[src/rtl/onchip_ram_arbiter_pkg.sv]
// Shared types and default sizes for the two-port on-chip RAM arbiter.
package onchip_ram_arbiter_pkg;

   localparam int DEF_ADDR_W  = 8;
   localparam int DEF_DATA_W  = 16;
   localparam int DEF_RAM_LAT = 1;

   // Controller modes: sweeping the RAM to the fill value, or serving requesters.
   typedef enum logic {
      ST_INIT = 1'b0,
      ST_RUN  = 1'b1
   } state_e;

   // Read-return tag travelling alongside the RAM read latency.
   typedef struct packed {
      logic valid;
      logic port;
   } tag_t;

endpackage

[src/rtl/onchip_ram_arbiter_rr_arbiter2.sv]
// Two-input round-robin grant. On a tie, the port not granted last wins.
// A grant only happens while enabled, and a grant is always a handshake
// (ready == grant), so the last-grant pointer moves on every grant.
module rr_arbiter2 (
   input  logic       clk_i,
   input  logic       rst_ni,
   input  logic       en_i,
   input  logic [1:0] req_i,
   output logic [1:0] grant_o
);

   logic last_q;
   logic last_d;

   // Grant: a lone requester wins; a tie goes to the port not granted last.
   always_comb begin
      grant_o = 2'b00;
      if (en_i) begin
         if (req_i == 2'b11) begin
            grant_o = last_q ? 2'b01 : 2'b10;
         end else begin
            grant_o = req_i;
         end
      end
   end

   // Pointer follows whichever port was just granted.
   always_comb begin
      last_d = last_q;
      if (grant_o[0]) begin
         last_d = 1'b0;
      end else if (grant_o[1]) begin
         last_d = 1'b1;
      end
   end

   // Pointer starts at port 1 so port 0 takes the first tie.
   always_ff @(posedge clk_i or negedge rst_ni) begin
      if (!rst_ni) begin
         last_q <= 1'b1;
      end else begin
         last_q <= last_d;
      end
   end

endmodule

[src/rtl/onchip_ram_arbiter.sv]
// Shares one single-port RAM between two requesters. Sweeps the RAM to
// INIT_VAL after reset or i_clear, then serves round-robin requests and
// returns read data tagged with the requesting port.
module onchip_ram_arbiter
   import onchip_ram_arbiter_pkg::*;
#(
   parameter int                ADDR_W   = DEF_ADDR_W,
   parameter int                DATA_W   = DEF_DATA_W,
   parameter int                RAM_LAT  = DEF_RAM_LAT,
   parameter logic [DATA_W-1:0] INIT_VAL = '0
) (
   input  logic              i_sys_clk,
   input  logic              i_rst_n,
   input  logic              i_clear,
   output logic              o_init_done,
   input  logic              i_req0_valid,
   input  logic              i_req0_we,
   input  logic [ADDR_W-1:0] i_req0_addr,
   input  logic [DATA_W-1:0] i_req0_wdata,
   output logic              o_req0_ready,
   output logic              o_req0_rvalid,
   output logic [DATA_W-1:0] o_req0_rdata,
   input  logic              i_req1_valid,
   input  logic              i_req1_we,
   input  logic [ADDR_W-1:0] i_req1_addr,
   input  logic [DATA_W-1:0] i_req1_wdata,
   output logic              o_req1_ready,
   output logic              o_req1_rvalid,
   output logic [DATA_W-1:0] o_req1_rdata,
   output logic              o_ram_en,
   output logic              o_ram_we,
   output logic [ADDR_W-1:0] o_ram_addr,
   output logic [DATA_W-1:0] o_ram_din,
   input  logic [DATA_W-1:0] i_ram_dout
);

   localparam logic [ADDR_W-1:0] LAST_ADDR = '1;

   state_e            state_q, state_d;
   logic [ADDR_W-1:0] cnt_q, cnt_d;
   logic [1:0]        grant;
   logic              sel_we;
   logic [ADDR_W-1:0] sel_addr;
   logic [DATA_W-1:0] sel_wdata;
   tag_t              push_tag;
   tag_t              tag_q [RAM_LAT];

   rr_arbiter2 u_rr (
      .clk_i   (i_sys_clk),
      .rst_ni  (i_rst_n),
      .en_i    (state_q == ST_RUN),
      .req_i   ({i_req1_valid, i_req0_valid}),
      .grant_o (grant)
   );

   assign o_req0_ready = grant[0];
   assign o_req1_ready = grant[1];

   // Both ports see the raw RAM output; rvalid says whose it is.
   assign o_req0_rdata = i_ram_dout;
   assign o_req1_rdata = i_ram_dout;

   // Granted port's request fields (port 0 when nobody is granted).
   assign sel_we    = grant[1] ? i_req1_we    : i_req0_we;
   assign sel_addr  = grant[1] ? i_req1_addr  : i_req0_addr;
   assign sel_wdata = grant[1] ? i_req1_wdata : i_req0_wdata;

   // State register: mode and sweep address.
   always_ff @(posedge i_sys_clk or negedge i_rst_n) begin
      if (!i_rst_n) begin
         state_q <= ST_INIT;
         cnt_q   <= '0;
      end else begin
         state_q <= state_d;
         cnt_q   <= cnt_d;
      end
   end

   // Next state: sweep every address once, i_clear always restarts the sweep.
   always_comb begin
      state_d = state_q;
      cnt_d   = cnt_q;
      case (state_q)
         ST_INIT: begin
            if (i_clear) begin
               cnt_d = '0;
            end else if (cnt_q == LAST_ADDR) begin
               state_d = ST_RUN;
               cnt_d   = '0;
            end else begin
               cnt_d = cnt_q + ADDR_W'(1);
            end
         end
         ST_RUN: begin
            if (i_clear) begin
               state_d = ST_INIT;
               cnt_d   = '0;
            end
         end
         default: begin
            state_d = ST_INIT;
            cnt_d   = '0;
         end
      endcase
   end

   // Outputs: sweep writes in INIT, granted request passes straight through in RUN.
   // The sweep is held off while reset is asserted so the RAM pins read idle.
   always_comb begin
      o_init_done = 1'b0;
      o_ram_en    = 1'b0;
      o_ram_we    = 1'b0;
      o_ram_addr  = cnt_q;
      o_ram_din   = '0;
      case (state_q)
         ST_INIT: begin
            o_ram_en  = i_rst_n;
            o_ram_we  = i_rst_n;
            o_ram_din = i_rst_n ? INIT_VAL : '0;
         end
         ST_RUN: begin
            o_init_done = 1'b1;
            o_ram_en    = |grant;
            o_ram_we    = (|grant) && sel_we;
            o_ram_addr  = sel_addr;
            o_ram_din   = sel_wdata;
         end
         default: ;
      endcase
   end

   // A read handshake launches a tag naming the port that gets the data.
   always_comb begin
      push_tag       = '0;
      push_tag.valid = (|grant) && !sel_we;
      push_tag.port  = grant[1];
   end

   // Tag pipe matches the RAM read latency; keeps shifting through INIT.
   for (genvar gi = 0; gi < RAM_LAT; gi++) begin : g_tag
      if (gi == 0) begin : g_head
         // First stage captures the tag of this cycle's handshake.
         always_ff @(posedge i_sys_clk or negedge i_rst_n) begin
            if (!i_rst_n) begin
               tag_q[gi] <= '0;
            end else begin
               tag_q[gi] <= push_tag;
            end
         end
      end else begin : g_shift
         // Later stages just delay the tag by one more cycle.
         always_ff @(posedge i_sys_clk or negedge i_rst_n) begin
            if (!i_rst_n) begin
               tag_q[gi] <= '0;
            end else begin
               tag_q[gi] <= tag_q[gi-1];
            end
         end
      end
   end

   assign o_req0_rvalid = tag_q[RAM_LAT-1].valid && !tag_q[RAM_LAT-1].port;
   assign o_req1_rvalid = tag_q[RAM_LAT-1].valid &&  tag_q[RAM_LAT-1].port;

endmodule

[config.mk]
export PLATFORM = ihp-sg13g2
export DESIGN_NAME = onchip_ram_arbiter
export DESIGN_NICKNAME = d
export VERILOG_FILES = /design/src/rtl/onchip_ram_arbiter_pkg.sv /design/src/rtl/onchip_ram_arbiter_rr_arbiter2.sv /design/src/rtl/onchip_ram_arbiter.sv
export SDC_FILE = /design/constraint.sdc
export NUM_CORES = 1
export LEC_CHECK = 0
export BUFFER_PORTS_ARGS = -buffer_cell sg13g2_buf_2
export CAP_MARGIN = 40
export CORE_MARGIN = 18
export CORE_UTILIZATION = 38
export CTS_CLUSTER_SIZE = 5
export DETAILED_ROUTE_END_ITERATION = 10
export PLACE_DENSITY_LB_ADDON = 0.05
export SYNTH_ARGS = -nofsm -noshare
export SYNTH_HDL_FRONTEND = slang
export SYNTH_HIERARCHICAL = 1
export SYNTH_SLANG_ARGS = --single-unit
[constraint.sdc]
create_clock -name i_sys_clk -period 1 [get_ports i_sys_clk]
set_input_delay 0.15 -clock i_sys_clk [delete_from_list [all_inputs] [get_ports i_sys_clk]]
set_output_delay 0.15 -clock i_sys_clk [all_outputs]
set_load 0.01 [all_outputs]
==> out/metrics.cfg, run 1 <==
[run_status]
outcome = finished, violations left
failed_checks = setup timing

[critical_path]
slowest_stage = dfrbpq_2
reg2reg_depth = 8
startpoint = state_q
required_ns = 0.85
crit_arrival_ns = 1.07
cp.buffers_inverters = 3
cp.depth = 7
worstSetupPathType = register to primary output
path_cells = nand2_2, a21oi_2, buf_8, buf_8, o21ai_1, a21oi_1, buf_2
critPathCapture = o_ram_we
critPathMostFrequentCell = buf_8
critPathMaxFanout = 8
critPathLaunchType = register
critPathTopFamily = buffers and inverters
critPathCaptureType = primary output
cpPeakStageDelay_ns = 0.20
ff2ff_setup_slack_ns = 0.01
r2r_end = tag_q[1]
rr_startpoint = state_q

[cells_and_area]
nets = 340
area_growth_pct = 66.5
drive_gt1_share_pct = 59.7
antenna_cells = 0

[floorplan]
io-pin-count = 134
core_area_um2 = 5270
die_w_um = 110
rows = 19
die-area_um2 = 12100
die_h_um = 110
start_util_pct = 39.3
tap_cells = 0

[routing]
viasPerCell = 5.41
drt-total-wl_mm = 6.95
wire_per_inst_um = 25.9
drc = 0
vias = 1450
ant_nets = 0
first_pass_iters = 4
drt-initial-drc-count = 38

[grt]
grt_max_degree = 9
antenna_found_initial = 0
grt_pass1_vias = 1380
grt_util_all_layers_pct = 7.25
grt_pass1_wl_mm = 9.79
gr-total-overflow = 0

[logic_synthesis]
ys.flop_type = dfrbpq_1
seq_area_frac_synth_pct = 28.3
synth_top_area_cell = dfrbpq_1
synth_most_common_cell = buf_1
ys_warn_count = 4
ys_types = 22
netlist_area_um2 = 2070
syn_nets = 252
synth_top_cells_by_count = buf_1 (37), a21oi_1 (33), nand2_1 (21)
synth_top_area_share_pct = 28.3
synthTopCellsByArea = dfrbpq_1 (28%), a21oi_1 (14%), buf_1 (13%)
avgSynthCellArea_um2 = 11.5
ys_seq_elements = 12
syn_inst = 181

[clocking]
cts_buffers = 3
root_buffer = buf_4
clock-sinks = 12
clock_latency_ns = 0.17
cts.path.max_buffers = 2
ctsHoldBuffers = 0
tritoncts = done
clkTransAtPathRegs_ns = 0.05
htree_levels = 1

[placed_design]
dpl.hpwl_mm = 5.42
io_buffers = 85
finalWeightedCongestion = 0.561
pre_cts_ws_ns = -0.0325

[worst_hold_path]
whs_path_depth = 2
min_path_type = input pin to register

[timing]
rsz0062_at_grt = yes
min_period_ns = 1.22
setup_tns_ns = -4.61
final.setup.worst_slack_ns = -0.221
tightest_slew_ns = 0.152
finalClockSkew_ns = 0.00266
hold_violations = 0
setup_viol = 28
drv_slew = 0
max_freq_ghz = 0.819
timing.final.crit_share_pct = 122
relSlewSlack_pct = 93.9
drv_fanout = 0

[job]
cap_violations = 0

[power_and_ir_drop]
p_leak_uw = 0.149
p_per_area_nw_per_um2 = 304
max-vdd-ir-drop_mv = 11.9

flip-flops by register name, summed over array words and instances, names as in the netlist:
signal       cells
tag_q            2
cnt_q            8
state_q          1
u_rr/last_q      1
area by class of cell:
class / count / area (um^2)
clock buffers: 4 / 50.8
fillers: 279 / 1820
inverters: 5 / 29.0
multi-input cells: 122 / 1350
flip-flops and latches: 12 / 591
repair buffers: 125 / 1440
through the flow:
step / cell area, um^2 / cells / utilization (%) / hold WS [ns] / power [uW]
after floorplan: 2100 / 181 / - / 0.231 / 754
after global placement: 2750 / 250 / 52.1 / 0.300 / 808
after detailed placement: 2750 / 250 / 52.1 / 0.300 / 813
after CTS: 3210 / 260 / 60.8 / 0.135 / 1040
after global routing: 3450 / 268 / 65.5 / 0.138 / 1080
final: 3450 / 268 / 65.5 / 0.135 / 1050
per-layer routing:
layer   wire [um]  part of all wire [%]  up-vias  track usage [%]
Metal1          -                     -      748                -
Metal2       3840                    55      666             18.3
Metal3       2940                    42       36             11.3
Metal4        165                   2.4        0            0.441
Metal5          0                     0        -                0
worst min path at each step:
| stage | start | to | slack (ns) |
|---|---|---|---|
| finish | i_clear | cnt_q[1] | 0.14 |
| global route | i_clear | cnt_q[1] | 0.14 |
| CTS | i_clear | cnt_q[1] | 0.13 |
| detailed placement | i_ram_dout[12] | o_req1_rdata[12] | 0.30 |
| global placement | i_ram_dout[12] | o_req1_rdata[12] | 0.30 |
| floorplan | i_req0_we | tag_q[1] | 0.23 |
report_power, final:
part,switching [uW],internal (uW)
clock,105,122
sequential,5.51,653
combinational,72.0,90.7
total,183,865
repair_timing:
action,in CTS,in global routing
setup buffers,6,8
endpoints found under the hold margin,0,0
pin swaps,23,7
cloned,0,0
resized for setup,57,25
setup endpoints to repair,26,33
cell usage in the layout, fill, tap and decap left out:
master	Yosys	layout
buf_2	5	92
a21oi_2	0	23
nand2_2	1	18
nand2b_1	18	18
buf_1	37	18
a21oi_1	33	10
o21ai_1	10	10
dfrbpq_1	12	10
buf_8	0	10
nor2_1	10	8
nor2b_1	8	6
mux2_1	5	5
buf_16	0	5
inv_1	5	4
nand2_1	21	4
buf_4	0	4
or3_1	3	3
nor2b_2	0	2
and2_1	2	2
nand4_1	2	2
nor2_2	0	2
nand3b_1	2	2
xnor2_1	2	2
dfrbpq_2	0	2
a21o_1	1	1
nor3_1	1	1
nand3_1	1	1
nor3_2	1	1
inv_2	0	1
and3_1	1	1
cell families (layout without fill, tap and decap cells):
| family | Yosys count | after routing | synth area share (%) |
|---|---|---|---|
| and+or+nand+nor | 71 | 71 | 30.0 |
| buffers and inverters | 47 | 134 | 16.4 |
| AOI/OAI and AO/OA | 44 | 44 | 19.4 |
| DFF | 12 | 12 | 28.3 |
| muxes | 5 | 5 | 4.37 |
| xor gates and xnor gates | 2 | 2 | 1.40 |
Note: power is estimated with default switching activity, not from simulation.
==> inputs of run 2 (changes only) <==
Settings changed: CORE_UTILIZATION 38 to 39, CTS_BUF_LIST from default to sg13g2_buf_4, SLEW_MARGIN from default to 40, TNS_END_PERCENT from default to 1.
==> out/metrics.cfg, run 2 (synthesized netlist as in run 1, its figures left out) <==
[routing]
vias = 1381
viasPerCell = 5.29
drt-total-wl_mm = 6.33
drc = 0
first_pass_iters = 4
drt-initial-drc-count = 50
ant_nets = 0
wire_per_inst_um = 24.2

[timing]
finalClockSkew_ns = 0.00211
min_period_ns = 1.19
relSlewSlack_pct = 93.5
timing.final.crit_share_pct = 119
drv_slew = 0
setup_viol = 27
setup_tns_ns = -3.56
tightest_slew_ns = 0.163
hold_violations = 0
final.setup.worst_slack_ns = -0.188
drv_fanout = 0
rsz0062_at_grt = yes
max_freq_ghz = 0.841

[critical_path]
required_ns = 0.85
rr_startpoint = state_q
worstSetupPathType = register to primary output
reg2reg_depth = 8
critPathCaptureType = primary output
r2r_end = tag_q[1]
crit_arrival_ns = 1.04
slowest_stage = dfrbpq_2
ff2ff_setup_slack_ns = 0.06
critPathMaxFanout = 4
critPathMostFrequentCell = buf_2
critPathLaunchType = register
cpPeakStageDelay_ns = 0.20
path_cells = nand2_2, a21oi_2, buf_2, mux2_1, a21o_1, buf_2

[power_and_ir_drop]
power_switching_uw = 171
pwr-share-clk_pct = 20.9
power.internal_uw = 855
comb_power_share_pct = 14.8
p_per_area_nw_per_um2 = 326
p_leak_uw = 0.147
power_frac_seq_pct = 64.3
max-vdd-ir-drop_mv = 7.74
p_sw_share_pct = 16.7

[grt]
antenna_found_initial = 0
grt_max_degree = 9
gr-total-overflow = 0
grt_pass1_vias = 1377
grt_util_all_layers_pct = 6.95
grt_pass1_wl_mm = 9.41

[cells_and_area]
mostFrequentLayoutCell = buf_2
drive_gt1_share_pct = 49.8
nets = 333
final_util_pct = 60.5
layout_common_cells = buf_2 (93), a21oi_1 (22), nand2b_1 (18)
fin_cells = 261
largest_register_ffs = 8
top_register = cnt_q
largest_registers = cnt_q: 8 flops, tag_q: 2 flops
area_growth_pct = 51.8
antenna_cells = 0

[job]
cap_violations = 0

[worst_hold_path]
min_from = i_clear
whs_path_depth = 2
min_path_type = input pin to register
min_delay_worst_endpoint = state_q

[clocking]
tritoncts = done
htree_levels = 1
root_buffer = buf_4
cts_buffers = 3
cts.path.max_buffers = 2
clkTransAtPathRegs_ns = 0.04
ctsHoldBuffers = 0
clock_latency_ns = 0.17
clock-sinks = 12

[floorplan]
io-pin-count = 134
core_area_um2 = 5210
die-area_um2 = 11900
tap_cells = 0
die_w_um = 109
start_util_pct = 39.8
rows = 19
die_h_um = 109

[placed_design]
finalWeightedCongestion = 0.577
dpl.hpwl_mm = 5.42
io_buffers = 85
placed_cells = 254

[run_status]
failed_checks = setup timing
outcome = finished, violations left

run 2: what timing repair did:
action                                  4_1_cts  5_1_grt
resized for setup                            18       16
endpoints found under the setup margin       26       29
setup buffers                                 2        1
pin swaps                                     2        1
run 2: cell type report:
type | count | area, um^2
inverters | 5 | 30.8
clock buffers | 3 | 43.5
multi-input cells | 122 | 1230
repair buffers | 118 | 1240
fillers | 326 | 2060
flip-flops and latches | 12 | 590
clock inverters | 1 | 5.44
run 2: worst max path at each step:
stage	cells past startpoint	slack, ns	startpoint	endpoint
finish	6	-0.19	state_q	o_ram_addr[0]
global placement	9	-0.02	i_req1_valid	o_ram_addr[4]
floorplan	6	0.04	state_q	o_ram_addr[1]
global route	8	-0.24	state_q	o_ram_we
detailed placement	9	-0.06	i_req1_valid	o_ram_addr[4]
CTS	6	-0.19	state_q	o_ram_addr[0]
run 2: per-stage QoR:
step	area (um^2)	hold WS [ns]	setup WS (ns)	total power, uW
after floorplan	2100	0.231	0.0363	754
after global placement	2860	0.300	-0.0197	807
after detailed placement	2860	0.300	-0.0559	812
after CTS	3060	0.135	-0.190	1020
after global routing	3150	0.144	-0.242	1060
final	3150	0.142	-0.188	1030
run 2: metal layers:
| layer | wire length (um) | part of all wire, % | global-route usage (%) | up-vias |
|---|---|---|---|---|
| Metal1 | - | - | - | 735 |
| Metal3 | 2560 | 40 | 10.1 | 30 |
| Metal2 | 3650 | 58 | 18.6 | 616 |
| Metal4 | 126 | 2.0 | 0.283 | 0 |
| Metal5 | 0 | 0 | 0 | - |
run 2: power groups by stage:
stage | registers, uW | clock network, uW | logic [uW]
floorplan | 666 | 0 | 88.1
global placement | 668 | 0 | 140
detailed placement | 668 | 0 | 145
CTS | 659 | 219 | 147
global route | 660 | 234 | 167
finish | 660 | 214 | 152
run 2: critical path: cells and delay by family, from the launching register on:
family / cells / cell delay [ns]
AOI/OAI and AO/OA: 2 / 0.23
muxes: 1 / 0.17
and+or+nand+nor: 1 / 0.05
DFF: 1 / 0.20
buffers and inverters: 2 / 0.22
==> inputs of run 3 (changes only) <==
--- a/config.mk
+++ b/config.mk
@@ -6,9 +6,10 @@
 export NUM_CORES = 1
 export LEC_CHECK = 0
-export BUFFER_PORTS_ARGS = -buffer_cell sg13g2_buf_2
+export BUFFER_PORTS_ARGS = -buffer_cell sg13g2_buf_4
 export CAP_MARGIN = 40
 export CORE_MARGIN = 18
 export CORE_UTILIZATION = 39
 export CTS_BUF_LIST = sg13g2_buf_4
+export CTS_CLUSTER_DIAMETER = 120
 export CTS_CLUSTER_SIZE = 5
 export DETAILED_ROUTE_END_ITERATION = 10
==> constraint.sdc (replaced) <==
create_clock -name i_sys_clk -period 1 [get_ports i_sys_clk]
set_input_delay 0.05 -clock i_sys_clk [delete_from_list [all_inputs] [get_ports i_sys_clk]]
set_output_delay 0.05 -clock i_sys_clk [all_outputs]
set_load 0.01 [all_outputs]
==> out/metrics.cfg, run 3 (synthesized netlist as in run 1, its figures left out) <==
[routing]
drc = 0
wire_per_inst_um = 25.9
ant_nets = 0
vias = 1387
drt-total-wl_mm = 6.67
first_pass_iters = 4
drt-initial-drc-count = 30
viasPerCell = 5.40

[job]
cap_violations = 0

[timing]
drv_slew = 0
tightest_slew_ns = 0.235
relSlewSlack_pct = 90.6
finalClockSkew_ns = 0.00115
setup_viol = 27
rsz0062_at_grt = yes
drv_fanout = 0
hold_violations = 0
final.setup.worst_slack_ns = -0.0812
timing.final.crit_share_pct = 108
min_period_ns = 1.08
max_freq_ghz = 0.925

[clocking]
clock_latency_ns = 0.17
htree_levels = 1
cts_buffers = 3
tritoncts = done
clock-sinks = 12
cts.path.max_buffers = 2
root_buffer = buf_4
clkTransAtPathRegs_ns = 0.04

[cells_and_area]
layout_common_cells = buf_4 (83), a21oi_2 (20), nand2b_1 (18)
area_growth_pct = 74.5
n_fill_cell = 267
drive_gt1_share_pct = 53.7
antenna_cells = 0
final_util_pct = 69.5
largest_register_ffs = 8
nets = 330
mostFrequentLayoutCell = buf_4
top_register = cnt_q
largest_registers = cnt_q: 8 flops, tag_q: 2 flops

[critical_path]
r2r_end = cnt_q[5]
ff2ff_setup_slack_ns = 0
reg2reg_depth = 6
crit_arrival_ns = 1.03
critPathLaunchType = register
critPathCaptureType = primary output
required_ns = 0.95
critPathMaxFanout = 8
rr_startpoint = state_q
worstSetupPathType = register to primary output

[floorplan]
die-area_um2 = 11900
tap_cells = 0
rows = 19
io-pin-count = 134
die_h_um = 109
core_area_um2 = 5210
start_util_pct = 39.8
die_w_um = 109

[power_and_ir_drop]
power.internal_uw = 902
max-vdd-ir-drop_mv = 3.71
pwr-share-clk_pct = 19.1
power_frac_seq_pct = 61.7
p_sw_share_pct = 15.6
p_per_area_nw_per_um2 = 295
p_leak_uw = 0.137
comb_power_share_pct = 19.2
power_switching_uw = 166

[grt]
antenna_found_initial = 0
grt_util_all_layers_pct = 7.53
grt_pass1_wl_mm = 10.1
grt_max_degree = 9
gr-total-overflow = 0
grt_pass1_vias = 1379

[worst_hold_path]
min_path_type = input pin to register
min_from = i_clear
min_delay_worst_endpoint = cnt_q[5]
whs_path_depth = 2

[run_status]
outcome = finished, violations left
failed_checks = setup timing

[placed_design]
finalWeightedCongestion = 0.578
io_buffers = 85
dpl.hpwl_mm = 5.65
pre_cts_ws_ns = -0.0254

## run 3: cell types whose count changed in the layout (fill, tap and decap cells not counted), sizes merged
cell  before  now
buf      121  118
inv        6    5
## run 3: metal layers
layer,vias to the layer above,global-route usage (%),routed length [um]
Metal1,727,-,-
Metal2,635,20.5,3870
Metal3,25,10.7,2680
Metal4,0,0.323,111
Metal5,-,0,0
## run 3: power by group through the flow
stage,clock network [uW],registers [uW],logic (uW)
after global placement,0,666,192
after CTS,209,658,202
after global routing,227,658,220
after detailed placement,0,666,195
final,204,659,206
after floorplan,0,666,88.1
## run 3: worst max-delay path by stage
| stage | start | to | slack (ns) |
|---|---|---|---|
| 4_1_cts | state_q | o_ram_addr[0] | -0.10 |
| 2_1_floorplan | state_q | o_ram_addr[1] | 0.05 |
| 3_5_place_dp | state_q | o_ram_addr[2] | -0.03 |
| 6_report | state_q | o_ram_din[11] | -0.08 |
| 3_3_place_gp | state_q | o_ram_addr[0] | 0.04 |
| 5_1_grt | state_q | o_ram_addr[2] | -0.14 |
## run 3: final cells by class
class	instances	area, um^2	share of cell area, %
inverters	5	29.0	0.802
repair buffers	115	1670	46.3
flip-flops and latches	12	590	16.3
multi-input cells	122	1280	35.4
clock buffers	3	43.5	1.20
## run 3: critical path, stage by stage, from the launching register on
cell      delay, ns
dfrbpq_2       0.19
nand2_2        0.05
a21oi_2        0.13
buf_4          0.16
buf_8          0.09
nand2_1        0.05
a21oi_1        0.08
buf_4          0.11
## run 3: what timing repair did
action / in CTS / in global routing
pin swaps: 2 / 7
endpoints found under the setup margin: 26 / 31
hold buffers: 0 / 0
gates resized for setup: 37 / 25
setup buffers: 7 / 1
## run 3: stage by stage
step	instance area, um^2	hold WS [ns]	power, uW	TNS [ns]	instances
2_1_floorplan	2080	0.131	754	0	181
3_5_place_dp	3190	0.100	862	-0.0782	247
3_3_place_gp	3190	0.100	859	0	247
5_1_grt	3620	0.0197	1110	-2.88	257
6_report	3620	0.0237	1070	-0.969	257
4_1_cts	3490	0.0194	1070	-1.42	257
